--- config.mk ---
export PLATFORM = ihp-sg13g2
export DESIGN_NAME = fwd_ctrl_flat
export DESIGN_NICKNAME = d
export VERILOG_FILES = /design/src/rtl/mips_pkg.sv /design/src/rtl/fwd_ctrl_if.sv /design/src/rtl/fwd_sel.sv /design/src/rtl/fwd_ctrl.sv /design/src/flat_wrapper.sv
export SDC_FILE = /design/constraint.sdc
export NUM_CORES = 1
export LEC_CHECK = 0
export BUFFER_PORTS_ARGS = -buffer_cell sg13g2_buf_4
export CAP_MARGIN = 20
export CORE_ASPECT_RATIO = 0.8
export CORE_MARGIN = 20
export CORE_UTILIZATION = 40
export CTS_CLUSTER_DIAMETER = 40
export DETAILED_ROUTE_END_ITERATION = 16
export GPL_TIMING_DRIVEN = 0
export PLACE_DENSITY = 0.63
export SYNTH_ARGS = -nofsm -noshare
export SYNTH_HDL_FRONTEND = slang
export SYNTH_SLANG_ARGS = --single-unit
export TNS_END_PERCENT = 30
--- constraint.sdc ---
create_clock -name i_clk -period 1.2 [get_ports i_clk]
set_input_delay 0.12 -clock i_clk [delete_from_list [all_inputs] [get_ports i_clk]]
set_output_delay 0.12 -clock i_clk [all_outputs]
set_load 0.02 [all_outputs]
--- src/rtl/mips_pkg.sv ---
// mips_pkg: forwarding-select codes, pipeline slot type and writer-match helper
package mips_pkg;
  localparam int RIDX_W = 5;
  localparam logic [1:0] FWD_RF  = 2'b00;
  localparam logic [1:0] FWD_MEM = 2'b01;
  localparam logic [1:0] FWD_WB  = 2'b10;
  localparam logic [1:0] FWD_RET = 2'b11;
  localparam logic [RIDX_W-1:0] REG_ZERO = '0;
  typedef struct packed {
    logic              valid;
    logic              we;
    logic              load;
    logic [RIDX_W-1:0] dst;
  } slot_t;
  // A slot writes r when it is a live register writer of r; the load flag is irrelevant here
  // and $0 never matches.
  function automatic logic slot_writes(slot_t s, logic [RIDX_W-1:0] r);
    slot_t w;
    w = '{valid: 1'b1, we: 1'b1, load: s.load, dst: r};
    return (s == w) && (r != REG_ZERO);
  endfunction
endpackage

--- src/rtl/fwd_ctrl_if.sv ---
// fwd_ctrl_if: ID-stage request and EX operand-mux select bundle between core and fwd_ctrl
//   master: core side (drives hold/flush/ID fields, receives selects/stall/bubble)
//   slave : fwd_ctrl side
interface fwd_ctrl_if #(
  parameter int REG_W = 5
);
  logic             i_hold;
  logic             i_flush;
  logic             i_id_valid;
  logic [REG_W-1:0] i_id_rs;
  logic [REG_W-1:0] i_id_rt;
  logic [REG_W-1:0] i_id_dst;
  logic             i_id_we;
  logic             i_id_load;
  logic [1:0]       o_fwd_a;
  logic [1:0]       o_fwd_b;
  logic             o_stall;
  logic             o_ex_bubble;
  modport master (
    output i_hold, i_flush, i_id_valid, i_id_rs, i_id_rt, i_id_dst, i_id_we, i_id_load,
    input  o_fwd_a, o_fwd_b, o_stall, o_ex_bubble
  );
  modport slave (
    input  i_hold, i_flush, i_id_valid, i_id_rs, i_id_rt, i_id_dst, i_id_we, i_id_load,
    output o_fwd_a, o_fwd_b, o_stall, o_ex_bubble
  );
endinterface

--- src/rtl/fwd_sel.sv ---
// fwd_sel: newest-first forwarding priority for one source operand
//   i_r            operand register index
//   i_ex/mem/wb    pipeline slots before the edge
//   o_sel          operand Mux4 select for the instruction entering EX
//   o_ld_hit       EX slot is a load writing i_r (load-use hazard term)
module fwd_sel
  import mips_pkg::*;
#(
  parameter int REG_W     = RIDX_W,
  parameter bit RF_BYPASS = 1'b0
) (
  input  logic [REG_W-1:0] i_r,
  input  slot_t            i_ex,
  input  slot_t            i_mem,
  input  slot_t            i_wb,
  output logic [1:0]       o_sel,
  output logic             o_ld_hit
);
  logic w_ex, w_mem, w_wb;
  always_comb begin
    w_ex     = slot_writes(i_ex, i_r);
    w_mem    = slot_writes(i_mem, i_r);
    w_wb     = slot_writes(i_wb, i_r);
    // The current EX writer will sit in EX/MEM once the consumer reaches EX, and so on down.
    o_sel    = w_ex ? FWD_MEM : w_mem ? FWD_WB : (w_wb && !RF_BYPASS) ? FWD_RET : FWD_RF;
    o_ld_hit = w_ex && i_ex.load;
  end
endmodule

--- src/rtl/fwd_ctrl.sv ---
// fwd_ctrl: 5-stage MIPS hazard controller driving the EX operand-mux selects
//   i_clk, i_rst   clock (rising edge), asynchronous active-high reset
//   bus.i_*        hold, flush and ID instruction fields from the core
//   bus.o_fwd_a/b  registered operand-A/B selects for the instruction in EX
//   bus.o_stall    combinational load-use stall for PC and IF/ID
//   bus.o_ex_bubble registered flag: EX holds a bubble
module fwd_ctrl
  import mips_pkg::*;
#(
  parameter int REG_W     = RIDX_W,
  parameter bit RF_BYPASS = 1'b0
) (
  input  logic        i_clk,
  input  logic        i_rst,
  fwd_ctrl_if.slave   bus
);
  slot_t      r_ex, r_mem, r_wb;
  logic [1:0] r_fwd_a, r_fwd_b, w_sel_a, w_sel_b;
  logic       r_bubble, w_ld_a, w_ld_b, w_hz, w_stall, w_enter;
  fwd_sel #(.REG_W(REG_W), .RF_BYPASS(RF_BYPASS)) u_sel_a (
    .i_r(bus.i_id_rs), .i_ex(r_ex), .i_mem(r_mem), .i_wb(r_wb), .o_sel(w_sel_a), .o_ld_hit(w_ld_a)
  );
  fwd_sel #(.REG_W(REG_W), .RF_BYPASS(RF_BYPASS)) u_sel_b (
    .i_r(bus.i_id_rt), .i_ex(r_ex), .i_mem(r_mem), .i_wb(r_wb), .o_sel(w_sel_b), .o_ld_hit(w_ld_b)
  );
  always_comb begin
    w_hz    = bus.i_id_valid && (w_ld_a || w_ld_b);
    // Hold beats flush beats stall.
    w_stall = w_hz && !bus.i_hold && !bus.i_flush;
    w_enter = bus.i_id_valid && !w_stall && !bus.i_flush;
  end
  always_ff @(posedge i_clk or posedge i_rst) begin
    if (i_rst) begin
      r_ex     <= '0;
      r_mem    <= '0;
      r_wb     <= '0;
      r_fwd_a  <= FWD_RF;
      r_fwd_b  <= FWD_RF;
      r_bubble <= 1'b1;
    end else if (!bus.i_hold) begin
      r_wb     <= r_mem;
      r_mem    <= r_ex;
      r_ex     <= w_enter ? slot_t'{valid: 1'b1, we: bus.i_id_we, load: bus.i_id_load, dst: bus.i_id_dst} : '0;
      r_fwd_a  <= w_enter ? w_sel_a : FWD_RF;
      r_fwd_b  <= w_enter ? w_sel_b : FWD_RF;
      r_bubble <= !w_enter;
    end
  end
  assign bus.o_fwd_a     = r_fwd_a;
  assign bus.o_fwd_b     = r_fwd_b;
  assign bus.o_stall     = w_stall;
  assign bus.o_ex_bubble = r_bubble;
endmodule

--- src/flat_wrapper.sv ---
// flat-port wrapper written by rule: the top's interface ports become plain ports
module fwd_ctrl_flat import mips_pkg::*;
#(
  parameter int REG_W     = RIDX_W,
  parameter bit RF_BYPASS = 1'b0
)
  (i_clk, i_rst, bus_i_hold, bus_i_flush, bus_i_id_valid, bus_i_id_rs, bus_i_id_rt, bus_i_id_dst, bus_i_id_we, bus_i_id_load, bus_o_fwd_a, bus_o_fwd_b, bus_o_stall, bus_o_ex_bubble);
  fwd_ctrl_if #(.REG_W(REG_W)) bus_i ();
  input  logic i_clk;
  input  logic i_rst;
  input wire logic [$bits(bus_i.i_hold)-1:0] bus_i_hold;
  input wire logic [$bits(bus_i.i_flush)-1:0] bus_i_flush;
  input wire logic [$bits(bus_i.i_id_valid)-1:0] bus_i_id_valid;
  input wire logic [$bits(bus_i.i_id_rs)-1:0] bus_i_id_rs;
  input wire logic [$bits(bus_i.i_id_rt)-1:0] bus_i_id_rt;
  input wire logic [$bits(bus_i.i_id_dst)-1:0] bus_i_id_dst;
  input wire logic [$bits(bus_i.i_id_we)-1:0] bus_i_id_we;
  input wire logic [$bits(bus_i.i_id_load)-1:0] bus_i_id_load;
  output wire logic [$bits(bus_i.o_fwd_a)-1:0] bus_o_fwd_a;
  output wire logic [$bits(bus_i.o_fwd_b)-1:0] bus_o_fwd_b;
  output wire logic [$bits(bus_i.o_stall)-1:0] bus_o_stall;
  output wire logic [$bits(bus_i.o_ex_bubble)-1:0] bus_o_ex_bubble;
  assign bus_i.i_hold = bus_i_hold;
  assign bus_i.i_flush = bus_i_flush;
  assign bus_i.i_id_valid = bus_i_id_valid;
  assign bus_i.i_id_rs = bus_i_id_rs;
  assign bus_i.i_id_rt = bus_i_id_rt;
  assign bus_i.i_id_dst = bus_i_id_dst;
  assign bus_i.i_id_we = bus_i_id_we;
  assign bus_i.i_id_load = bus_i_id_load;
  assign bus_o_fwd_a = bus_i.o_fwd_a;
  assign bus_o_fwd_b = bus_i.o_fwd_b;
  assign bus_o_stall = bus_i.o_stall;
  assign bus_o_ex_bubble = bus_i.o_ex_bubble;
  fwd_ctrl #(.REG_W(REG_W), .RF_BYPASS(RF_BYPASS)) u_core (.i_clk(i_clk), .i_rst(i_rst), .bus(bus_i));
endmodule
==> results.sh, run 1 <==
export IMPL_synthesis_area_sq_um=2689
export IMPL_crit_buf_inv=1
export IMPL_syn_area_per_cell_sq_um=18.67
export IMPL_cap_violations=0
export IMPL_port_buffers=26
export IMPL_ant_nets=0
export IMPL_start_util=0.4333
export IMPL_setup_viol_count_final=3
export IMPL_synth_seq_cells=27
export IMPL_final_util=0.5380
export IMPL_antenna_cells=0
export IMPL_path_clk_slew_ns=0.05
export IMPL_hold_viol_final=0
export IMPL_cts_root_buf="buf_4"
export IMPL_clock_latency_ns=0.20
export IMPL_relSlewSlack=0.9038
export IMPL_cts_sinks=27
export IMPL_drv_slew=0
export IMPL_fmaxAchievable_ghz=0.7982
export IMPL_holdCritPathClass="input pin to flop"
export IMPL_status="finished with violations"
export IMPL_grt_max_degree=9
export IMPL_power_uw=1893
export IMPL_vias=1114
export IMPL_required_ns=1.08
export IMPL_worstMarginPinSlew_ns=0.2411
export IMPL_wl_per_cell_um=26.82
export IMPL_cts_hold_buf=0
export IMPL_skew_ns=0.005669
export IMPL_critPathSlowestCell="dfrbpq_2"
export IMPL_fin_crit_ns=1.253
export IMPL_power_leakage_uw=0.2022
export IMPL_first_pass_iters=4
export IMPL_drive_above_1_share=0.2629
export IMPL_place_gp_congestion=0.4829
export IMPL_yosysWarnings=1
export IMPL_grt_setup_unrepaired="yes"
export IMPL_grt_pass1_vias=1226
export IMPL_design_area_sq_um=3339
export IMPL_start_kind="flop"
export IMPL_synth_nets=166
export IMPL_synthCells=144
export IMPL_htree_levels=2
export IMPL_grt_pass1_wl_um=8172
export IMPL_worstHoldStart="bus_i_id_we"
export IMPL_hpwl_um=4178
export IMPL_area_growth_pct=24.16
export IMPL_fin_crit_sh=1.044
export IMPL_drcViolationCount=0
export IMPL_crit_family="simple AND/OR/NAND/NOR gates"
export IMPL_drv_fanout=0
export IMPL_antenna_found_initial=0
export IMPL_cts_tree="built"
export IMPL_grt_usage=0.05026
export IMPL_nNetsFinal=217
export IMPL_synth_distinct_cells=21
export IMPL_p_per_area_nw_per_um2=567.1
export IMPL_tapCellCount=0
export IMPL_ys_seq_area_frac=0.4919
export IMPL_layout_setup_ws_ns=-0.05282
export IMPL_grt_overflow_total=0
export IMPL_dr_first_iter_drc_count=46
export IMPL_cts_buffers=5
export IMPL_routed_wirelength_um=5204
export IMPL_violations="setup timing"
export IMPL_design_core_area_sq_um=6205
export IMPL_setup_tns_final_ns=-0.07689
export IMPL_die_h_um=113.3
export IMPL_crit_arrival_ns=1.13
export IMPL_rows=18
export IMPL_dieArea_sq_um=14920
export IMPL_timing_rr_start="u_core.r_ex[4]"
export IMPL_via_per_inst=5.742
export IMPL_cp_max_fo=4
export IMPL_worstPathCellList="xnor2_1, nand4_1, nor4_2, o21ai_1, nor2b_1, buf_4"
export IMPL_placed_area_sq_um=3132
export IMPL_crit_type="flop to output pin"
export IMPL_crit_start="u_core.r_ex[1]"
export IMPL_ioPinCount=28
export IMPL_die_w_um=131.7
export IMPL_clock_path_buffers=2
export IMPL_end_kind="output pin"
export IMPL_critPathMaxStageDelay_ns=0.22
export IMPL_ir_drop_v=0.003650
export IMPL_dp_slack_ns=-0.1863
## power by group
part	internal (uW)	total, uW	switching, uW
Clock	157	345	188
Combinational	127	219	92.7
Sequential	1290	1330	37.8
## worst min-delay path: stages
cell and delay (ns):
buf_4 0.06, inv_1 0.03, o21ai_1 0.05
## final timing paths
kind	end	slack, ns	cells past startpoint
setup / recovery	bus_o_stall	-0.05	6
max in group asynchronous	u_core.r_mem[1]	0.64	4
min in group asynchronous	u_core.r_mem[7]	0.42	4
setup reg to reg	u_core.bus.o_fwd_a[1]	-0.02	9
hold reg to reg	u_core.bus.o_fwd_b[0]	0.30	2
hold / removal	u_core.r_ex[6]	0.09	3
## metrics by stage
stage	std cells	hold slack (ns)
3_3_place_gp	170	0.2841
5_1_grt	194	0.08061
4_1_cts	191	0.08415
3_5_place_dp	179	0.2857
6_report	194	0.08791
2_1_floorplan	144	0.2300
## placed cells by master (no fill, tap or decap), drive strengths merged
cell type,count
buf,53
dfrbpq,27
inv,14
mux2,13
nand2,15
nand2b,2
nand3,2
nand4,6
nor2,3
nor2b,4
nor3,2
nor4,6
o21ai,16
or3,1
xnor2,26
xor2,4
## flip-flops by register name, indices dropped and copies added, names as in the netlist
signal	flops
u_core.r_ex	8
u_core.r_mem	7
u_core.r_wb	7
u_core.bus.o_fwd_a	2
u_core.bus.o_fwd_b	2
u_core.bus.o_ex_bubble	1
## Yosys cell counts (all sizes together)
library cell | n | share of area
dfrbpq | 27 | 0.49
xnor2 | 26 | 0.14
o21ai | 16 | 0.054
nand2 | 15 | 0.042
inv | 13 | 0.026
mux2 | 13 | 0.088
nand4 | 6 | 0.024
nor4 | 6 | 0.040
buf | 4 | 0.022
nor2b | 4 | 0.016
xor2 | 4 | 0.022
nor2 | 3 | 0.0081
nand2b | 2 | 0.0067
nand3 | 2 | 0.0067
nor3 | 2 | 0.0067
or3 | 1 | 0.0047
## layer usage
metal   up-vias  GRT usage  wire length [um]
Metal1      608          -                 -
Metal2      499     0.1251              2782
Metal3        7    0.08202              2407
Metal4        0          0                14
Metal5        -          0                 0
## layout make-up
class / instances / area, sq um
Fill cell: 333 / 2867
Sequential cell: 27 / 1332
Multi-Input combinational cell: 100 / 1246
Timing Repair Buffer: 44 / 551.6
Clock buffer: 5 / 72.58
Inverter: 13 / 70.76
Buffer: 4 / 59.88
Clock inverter: 1 / 5.443
## cells by family (layout without fill, tap and decap cells)
| logic type | Yosys count | count (layout) | share of synthesized area |
|---|---|---|---|
| simple gates | 41 | 41 | 0.1559 |
| xor+xnor | 30 | 30 | 0.1619 |
| flops | 27 | 27 | 0.4919 |
| buf+inv | 17 | 67 | 0.04858 |
| compound gates | 16 | 16 | 0.05398 |
| mux | 13 | 13 | 0.08772 |
## repair_timing
item | CTS | global route
gates resized for setup | 8 | 3
cloned | 0 | 0
pin swaps | 6 | 7
setup buffers | 6 | 3
endpoints found under the hold margin | 0 | 0
setup endpoints to repair | 9 | 12
No activity file was read; power rests on OpenSTA's default activity.
==> inputs of run 2 (changes only) <==
Settings changed: BUFFER_PORTS_ARGS -buffer_cell sg13g2_buf_4 to default, DONT_BUFFER_PORTS from default to 1, PLACE_DENSITY 0.63 to 0.58.
==> run 2 against run 1 <==
  * The flow now finishes without violations
  * Wire length shrank 4.1%
  * Cell count shrank 13%
  * Worst hold slack lost 0.062 ns
  * Highest routed layer unchanged
  * Clock power grew 1%
  * Sequential share of layout area grew 5.3 points
  * Setup slack gained 0.072 ns
  * Critical path type is now flop to flop
  * Count of clock-buffer cells in the layout is the same
  * Utilization shrank 6.3 points
  * Via count shrank 7.9%
==> results.sh, run 2 (synthesized netlist as in run 1, its figures left out) <==
export IMPL_dieArea_sq_um=14920
export IMPL_fin_crit_ns=1.181
export IMPL_regMostFlops="u_core.r_ex"
export IMPL_end_kind="flop"
export IMPL_crit_family="simple AND/OR/NAND/NOR gates"
export IMPL_top_regs="u_core.r_ex: 8 flops, u_core.r_mem: 7 flops, u_core.r_wb: 7 flops"
export IMPL_via_per_inst=6.107
export IMPL_drcViolationCount=0
export IMPL_setup_viol_count_final=0
export IMPL_routed_wirelength_um=4991
export IMPL_required_ns=1.28
export IMPL_power_leakage_uw=0.2176
export IMPL_crit_buf_inv=3
export IMPL_crit_arrival_ns=1.26
export IMPL_placed_area_sq_um=2754
export IMPL_final_util=0.4754
export IMPL_nNetsFinal=191
export IMPL_ant_nets=0
export IMPL_die_h_um=113.3
export IMPL_p_per_area_nw_per_um2=625.7
export IMPL_fin_crit_sh=0.9844
export IMPL_cts_tree="built"
export IMPL_timing_hold_ws_ns=0.02568
export IMPL_largest_register_ffs=8
export IMPL_grt_setup_unrepaired="yes"
export IMPL_first_pass_iters=4
export IMPL_cap_violations=0
export IMPL_vias=1026
export IMPL_grt_pass1_vias=1168
export IMPL_critPathMaxStageDelay_ns=0.22
export IMPL_antenna_cells=0
export IMPL_cts_buffers=5
export IMPL_clock_path_buffers=2
export IMPL_tapCellCount=0
export IMPL_metal4_length_um=36
export IMPL_metal2_length_um=2552
export IMPL_start_kind="flop"
export IMPL_die_w_um=131.7
export IMPL_grt_usage=0.04971
export IMPL_drive_above_1_share=0.1369
export IMPL_dr_first_iter_drc_count=27
export IMPL_crit_top_cell="o21ai_1"
export IMPL_rrSetupSlack_ns=0.02
export IMPL_critPathSlowestCell="dfrbpq_2"
export IMPL_drv_fanout=0
export IMPL_place_gp_congestion=0.4922
export IMPL_worstPathCellList="xnor2_1, nand4_1, nor4_2, o21ai_1, buf_1, nand2_2, buf_8, buf_16, o21ai_1"
export IMPL_worstMarginPinSlew_ns=0.2353
export IMPL_cts_root_buf="buf_4"
export IMPL_ioPinCount=28
export IMPL_wl_metal3_um=2401
export IMPL_antenna_found_initial=0
export IMPL_grt_overflow_total=0
export IMPL_design_core_area_sq_um=6205
export IMPL_skew_ns=0.006012
export IMPL_rows=18
export IMPL_ir_drop_v=0.004140
export IMPL_power_uw=1846
export IMPL_htree_levels=2
export IMPL_holdCritPathClass="input pin to flop"
export IMPL_crit_type="flop to flop"
export IMPL_cts_sinks=27
export IMPL_final_common_cell="xnor2_1"
export IMPL_relSlewSlack=0.9062
export IMPL_fillCellCount=361
export IMPL_start_util=0.4333
export IMPL_path_clk_slew_ns=0.05
export IMPL_clock_latency_ns=0.20
export IMPL_grt_max_degree=9
export IMPL_drv_slew=0
export IMPL_port_buffers=0
export IMPL_grt_pass1_wl_um=7934
export IMPL_cp_max_fo=8
export IMPL_status="complete, no violations"
export IMPL_design_area_sq_um=2950
export IMPL_hold_viol_final=0
export IMPL_layout_common_cells="xnor2_1, dfrbpq_1, buf_1"
export IMPL_wl_per_cell_um=29.71
export IMPL_area_growth_pct=9.716
export IMPL_fmaxAchievable_ghz=0.8466
export IMPL_hpwl_um=4008
[run 2: layer usage]
layer / share of wire / global-route usage / vias to the layer above
Metal5: 0 / 0 / -
Metal2: 0.51 / 0.1199 / 463
Metal4: 0.0072 / 0 / 0
Metal1: - / - / 552
Metal3: 0.48 / 0.08390 / 11
[run 2: final cells by class]
type                            instances  area [sq um]  area share
Sequential cell                        27          1332      0.4514
Buffer                                  4         59.88     0.02030
Timing Repair Buffer                   18         170.6     0.05781
Inverter                               13         70.76     0.02399
Clock buffer                            5         72.58     0.02460
Multi-Input combinational cell        100          1239      0.4201
Clock inverter                          1         5.443    0.001845
[run 2: power by group]
group	internal, uW	switching, uW
registers	1290	39.0
clock network	157	193
logic	93.5	72.1
[run 2: final timing paths]
| path | start | endpoint | depth (start not counted) |
|---|---|---|---|
| min in group asynchronous | i_rst | u_core.r_wb[7] | 3 |
| max reg2reg | u_core.r_ex[1] | u_core.bus.o_fwd_a[1] | 9 |
| max | u_core.r_ex[1] | u_core.bus.o_fwd_a[1] | 9 |
| min reg2reg | u_core.r_ex[5] | u_core.r_ex[5] | 2 |
| max in group asynchronous | i_rst | u_core.bus.o_fwd_b[0] | 3 |
| min | bus_i_id_dst[4] | u_core.r_ex[4] | 2 |
[run 2: repair_timing]
| item | in CTS | in global routing |
|---|---|---|
| setup endpoints to repair | 9 | 14 |
| gates cloned | 0 | 0 |
| setup buffers | 8 | 1 |
| hold buffers | 0 | 0 |
| pin swaps | 7 | 6 |
| resized for setup | 9 | 1 |
[run 2: per-stage QoR]
stage	setup TNS, ns	instances	setup slack (ns)
3_5_place_dp	-1.222	153	-0.1825
3_3_place_gp	0	144	0.03804
5_1_grt	-0.7554	168	-0.08320
6_report	0	168	0.01876
2_1_floorplan	0	144	0.1780
4_1_cts	-0.04277	167	-0.04277
==> inputs of run 3 (changes only) <==
Settings changed: CORE_ASPECT_RATIO 0.8 to default, CORE_UTILIZATION 40 to 61, PLACE_DENSITY 0.58 to 0.82.
==> run 3 against run 2 <==
  * The run now ends with setup timing unresolved
  * Sequential share of layout area fell by 2.2 points
  * First-iteration DRC count increased to 3.9 times the previous value
  * Largest cell class unchanged
  * Global-route usage up 1.4 points
  * Utilization is 30 points higher
  * Non-clock buffer count increased by 17
==> results.sh, run 3 (synthesized netlist as in run 1, its figures left out) <==
export IMPL_status="finished with violations"
export IMPL_violations="setup timing"
export IMPL_grt_max_degree=9
export IMPL_antenna_cells=0
export IMPL_clock_latency_ns=0.21
export IMPL_nNetsFinal=208
export IMPL_place_gp_congestion=0.4942
export IMPL_die_h_um=106.4
export IMPL_cts_root_buf="buf_2"
export IMPL_dpl_cell_count=153
export IMPL_cts_buffers=5
export IMPL_rows=16
export IMPL_required_ns=1.08
export IMPL_end_kind="output pin"
export IMPL_cts_sinks=27
export IMPL_fillCellCount=140
export IMPL_via_per_inst=6.486
export IMPL_regMostFlops="u_core.r_ex"
export IMPL_layout_common_cells="buf_1, xnor2_1, dfrbpq_1"
export IMPL_wl_per_cell_um=28.82
export IMPL_ioPinCount=28
export IMPL_cts_tree="built"
export IMPL_drcViolationCount=0
export IMPL_drv_slew=0
export IMPL_skew_ns=0.01000
export IMPL_routed_wirelength_um=5332
export IMPL_dr_first_iter_drc_count=105
export IMPL_setup_viol_count_final=11
export IMPL_p_per_area_nw_per_um2=573.6
export IMPL_start_kind="flop"
export IMPL_die_w_um=106.4
export IMPL_ant_nets=0
export IMPL_top_regs="u_core.r_ex: 8 flops, u_core.r_mem: 7 flops, u_core.r_wb: 7 flops"
export IMPL_final_util=0.7801
export IMPL_final_common_cell="buf_1"
export IMPL_critPathMaxStageDelay_ns=0.23
export IMPL_grt_overflow_total=0
export IMPL_hpwl_um=3821
export IMPL_crit_type="flop to output pin"
export IMPL_dieArea_sq_um=11320
export IMPL_power_uw=1780
export IMPL_design_core_area_sq_um=3977
export IMPL_crit_buf_inv=0
export IMPL_drv_fanout=0
export IMPL_area_growth_pct=15.38
export IMPL_first_pass_iters=4
export IMPL_vias=1200
export IMPL_port_buffers=0
export IMPL_cap_violations=0
export IMPL_fin_crit_ns=1.316
export IMPL_htree_levels=2
export IMPL_drive_above_1_share=0.1405
export IMPL_antenna_found_initial=0
export IMPL_largest_register_ffs=8
export IMPL_placed_area_sq_um=2754
export IMPL_grt_usage=0.06334
export IMPL_critPathSlowestCell="dfrbpq_2"
export IMPL_holdCritPathClass="input pin to flop"
export IMPL_worstPathCellList="xnor2_1, nand4_1, nor4_2, o21ai_1, nor2b_2"
export IMPL_fin_cells=185
export IMPL_crit_family="simple AND/OR/NAND/NOR gates"
export IMPL_grt_setup_unrepaired="yes"
export IMPL_layout_setup_ws_ns=-0.1157
export IMPL_cp_max_fo=4
export IMPL_clock_path_buffers=2
export IMPL_design_area_sq_um=3103
export IMPL_fmaxAchievable_ghz=0.7600
export IMPL_crit_arrival_ns=1.20
export IMPL_start_util=0.6761
export IMPL_ir_drop_v=0.004615
export IMPL_grt_pass1_vias=1140
export IMPL_path_clk_slew_ns=0.07
export IMPL_tapCellCount=0
export IMPL_dp_slack_ns=-0.2150
export IMPL_worstMarginPinSlew_ns=0.2430
export IMPL_power_leakage_uw=0.07800
export IMPL_relSlewSlack=0.9031
export IMPL_hold_viol_final=0
export IMPL_grt_pass1_wl_um=7524
export IMPL_fin_crit_sh=1.096
run 3: changes by cell type in the layout (fill, tap and decap cells not counted), sizes merged:
cell,change
buf,+15
dlygate4sd3,+2
run 3: repair_timing:
action / in CTS / in global routing
setup buffers: 3 / 22
pin swaps: 8 / 8
hold buffers: 0 / 2
endpoints found under the setup margin: 11 / 14
hold endpoints to repair: 0 / 2
resized for setup: 10 / 6
run 3: routing by layer:
| metal | track usage | share of wire | wire length [um] |
|---|---|---|---|
| Metal2 | 0.1678 | 0.54 | 2881 |
| Metal3 | 0.09440 | 0.41 | 2211 |
| Metal4 | 0.0008787 | 0.045 | 239 |
| Metal5 | 0 | 0 | 0 |
run 3: power breakdown:
group          switching [uW]  internal [uW]
registers                39.3           1280
clock network             182           86.7
logic                    82.7            107
total                     304           1480
run 3: path summary, 6_finish.rpt:
path	from	to	slack, ns	depth (start not counted)
worst max-delay path	u_core.r_ex[0]	bus_o_stall	-0.12	5
worst min-delay path	bus_i_id_dst[1]	u_core.r_ex[1]	0.02	2
max in group asynchronous	i_rst	u_core.bus.o_fwd_b[0]	0.71	3
min in group asynchronous	i_rst	u_core.r_mem[4]	0.36	3
worst min register to register	u_core.r_ex[5]	u_core.r_ex[5]	0.32	2
worst max register to register	u_core.r_ex[2]	u_core.r_mem[2]	-0.08	14
run 3: worst register-to-register path: stages (launching register included):
cell,delay (ns)
dfrbpq_2,0.22
buf_1,0.08
buf_1,0.06
buf_1,0.06
buf_1,0.06
buf_1,0.06
buf_1,0.06
buf_1,0.06
buf_1,0.08
buf_1,0.09
buf_1,0.07
buf_1,0.06
buf_1,0.06
buf_1,0.06
mux2_1,0.08
run 3: final cells by class:
| cell class | instances | area [sq um] | share of cell area |
|---|---|---|---|
| repair buffers | 35 | 326.6 | 0.1053 |
| flip-flops and latches | 27 | 1334 | 0.4298 |
| clock buffers | 5 | 45.36 | 0.01462 |
| multi-input cells | 100 | 1261 | 0.4064 |
| inverters | 13 | 70.76 | 0.02281 |
| clock inverters | 1 | 5.443 | 0.001754 |
| plain buffers | 4 | 59.88 | 0.01930 |
run 3: through the flow:
step / hold WS, ns / setup TNS (ns)
floorplan: 0.2300 / 0
global placement: 0.2336 / 0
global route: 0.004176 / -1.537
detailed placement: 0.2363 / -1.601
CTS: 0.01385 / -0.2950
finish: 0.01718 / -0.6722
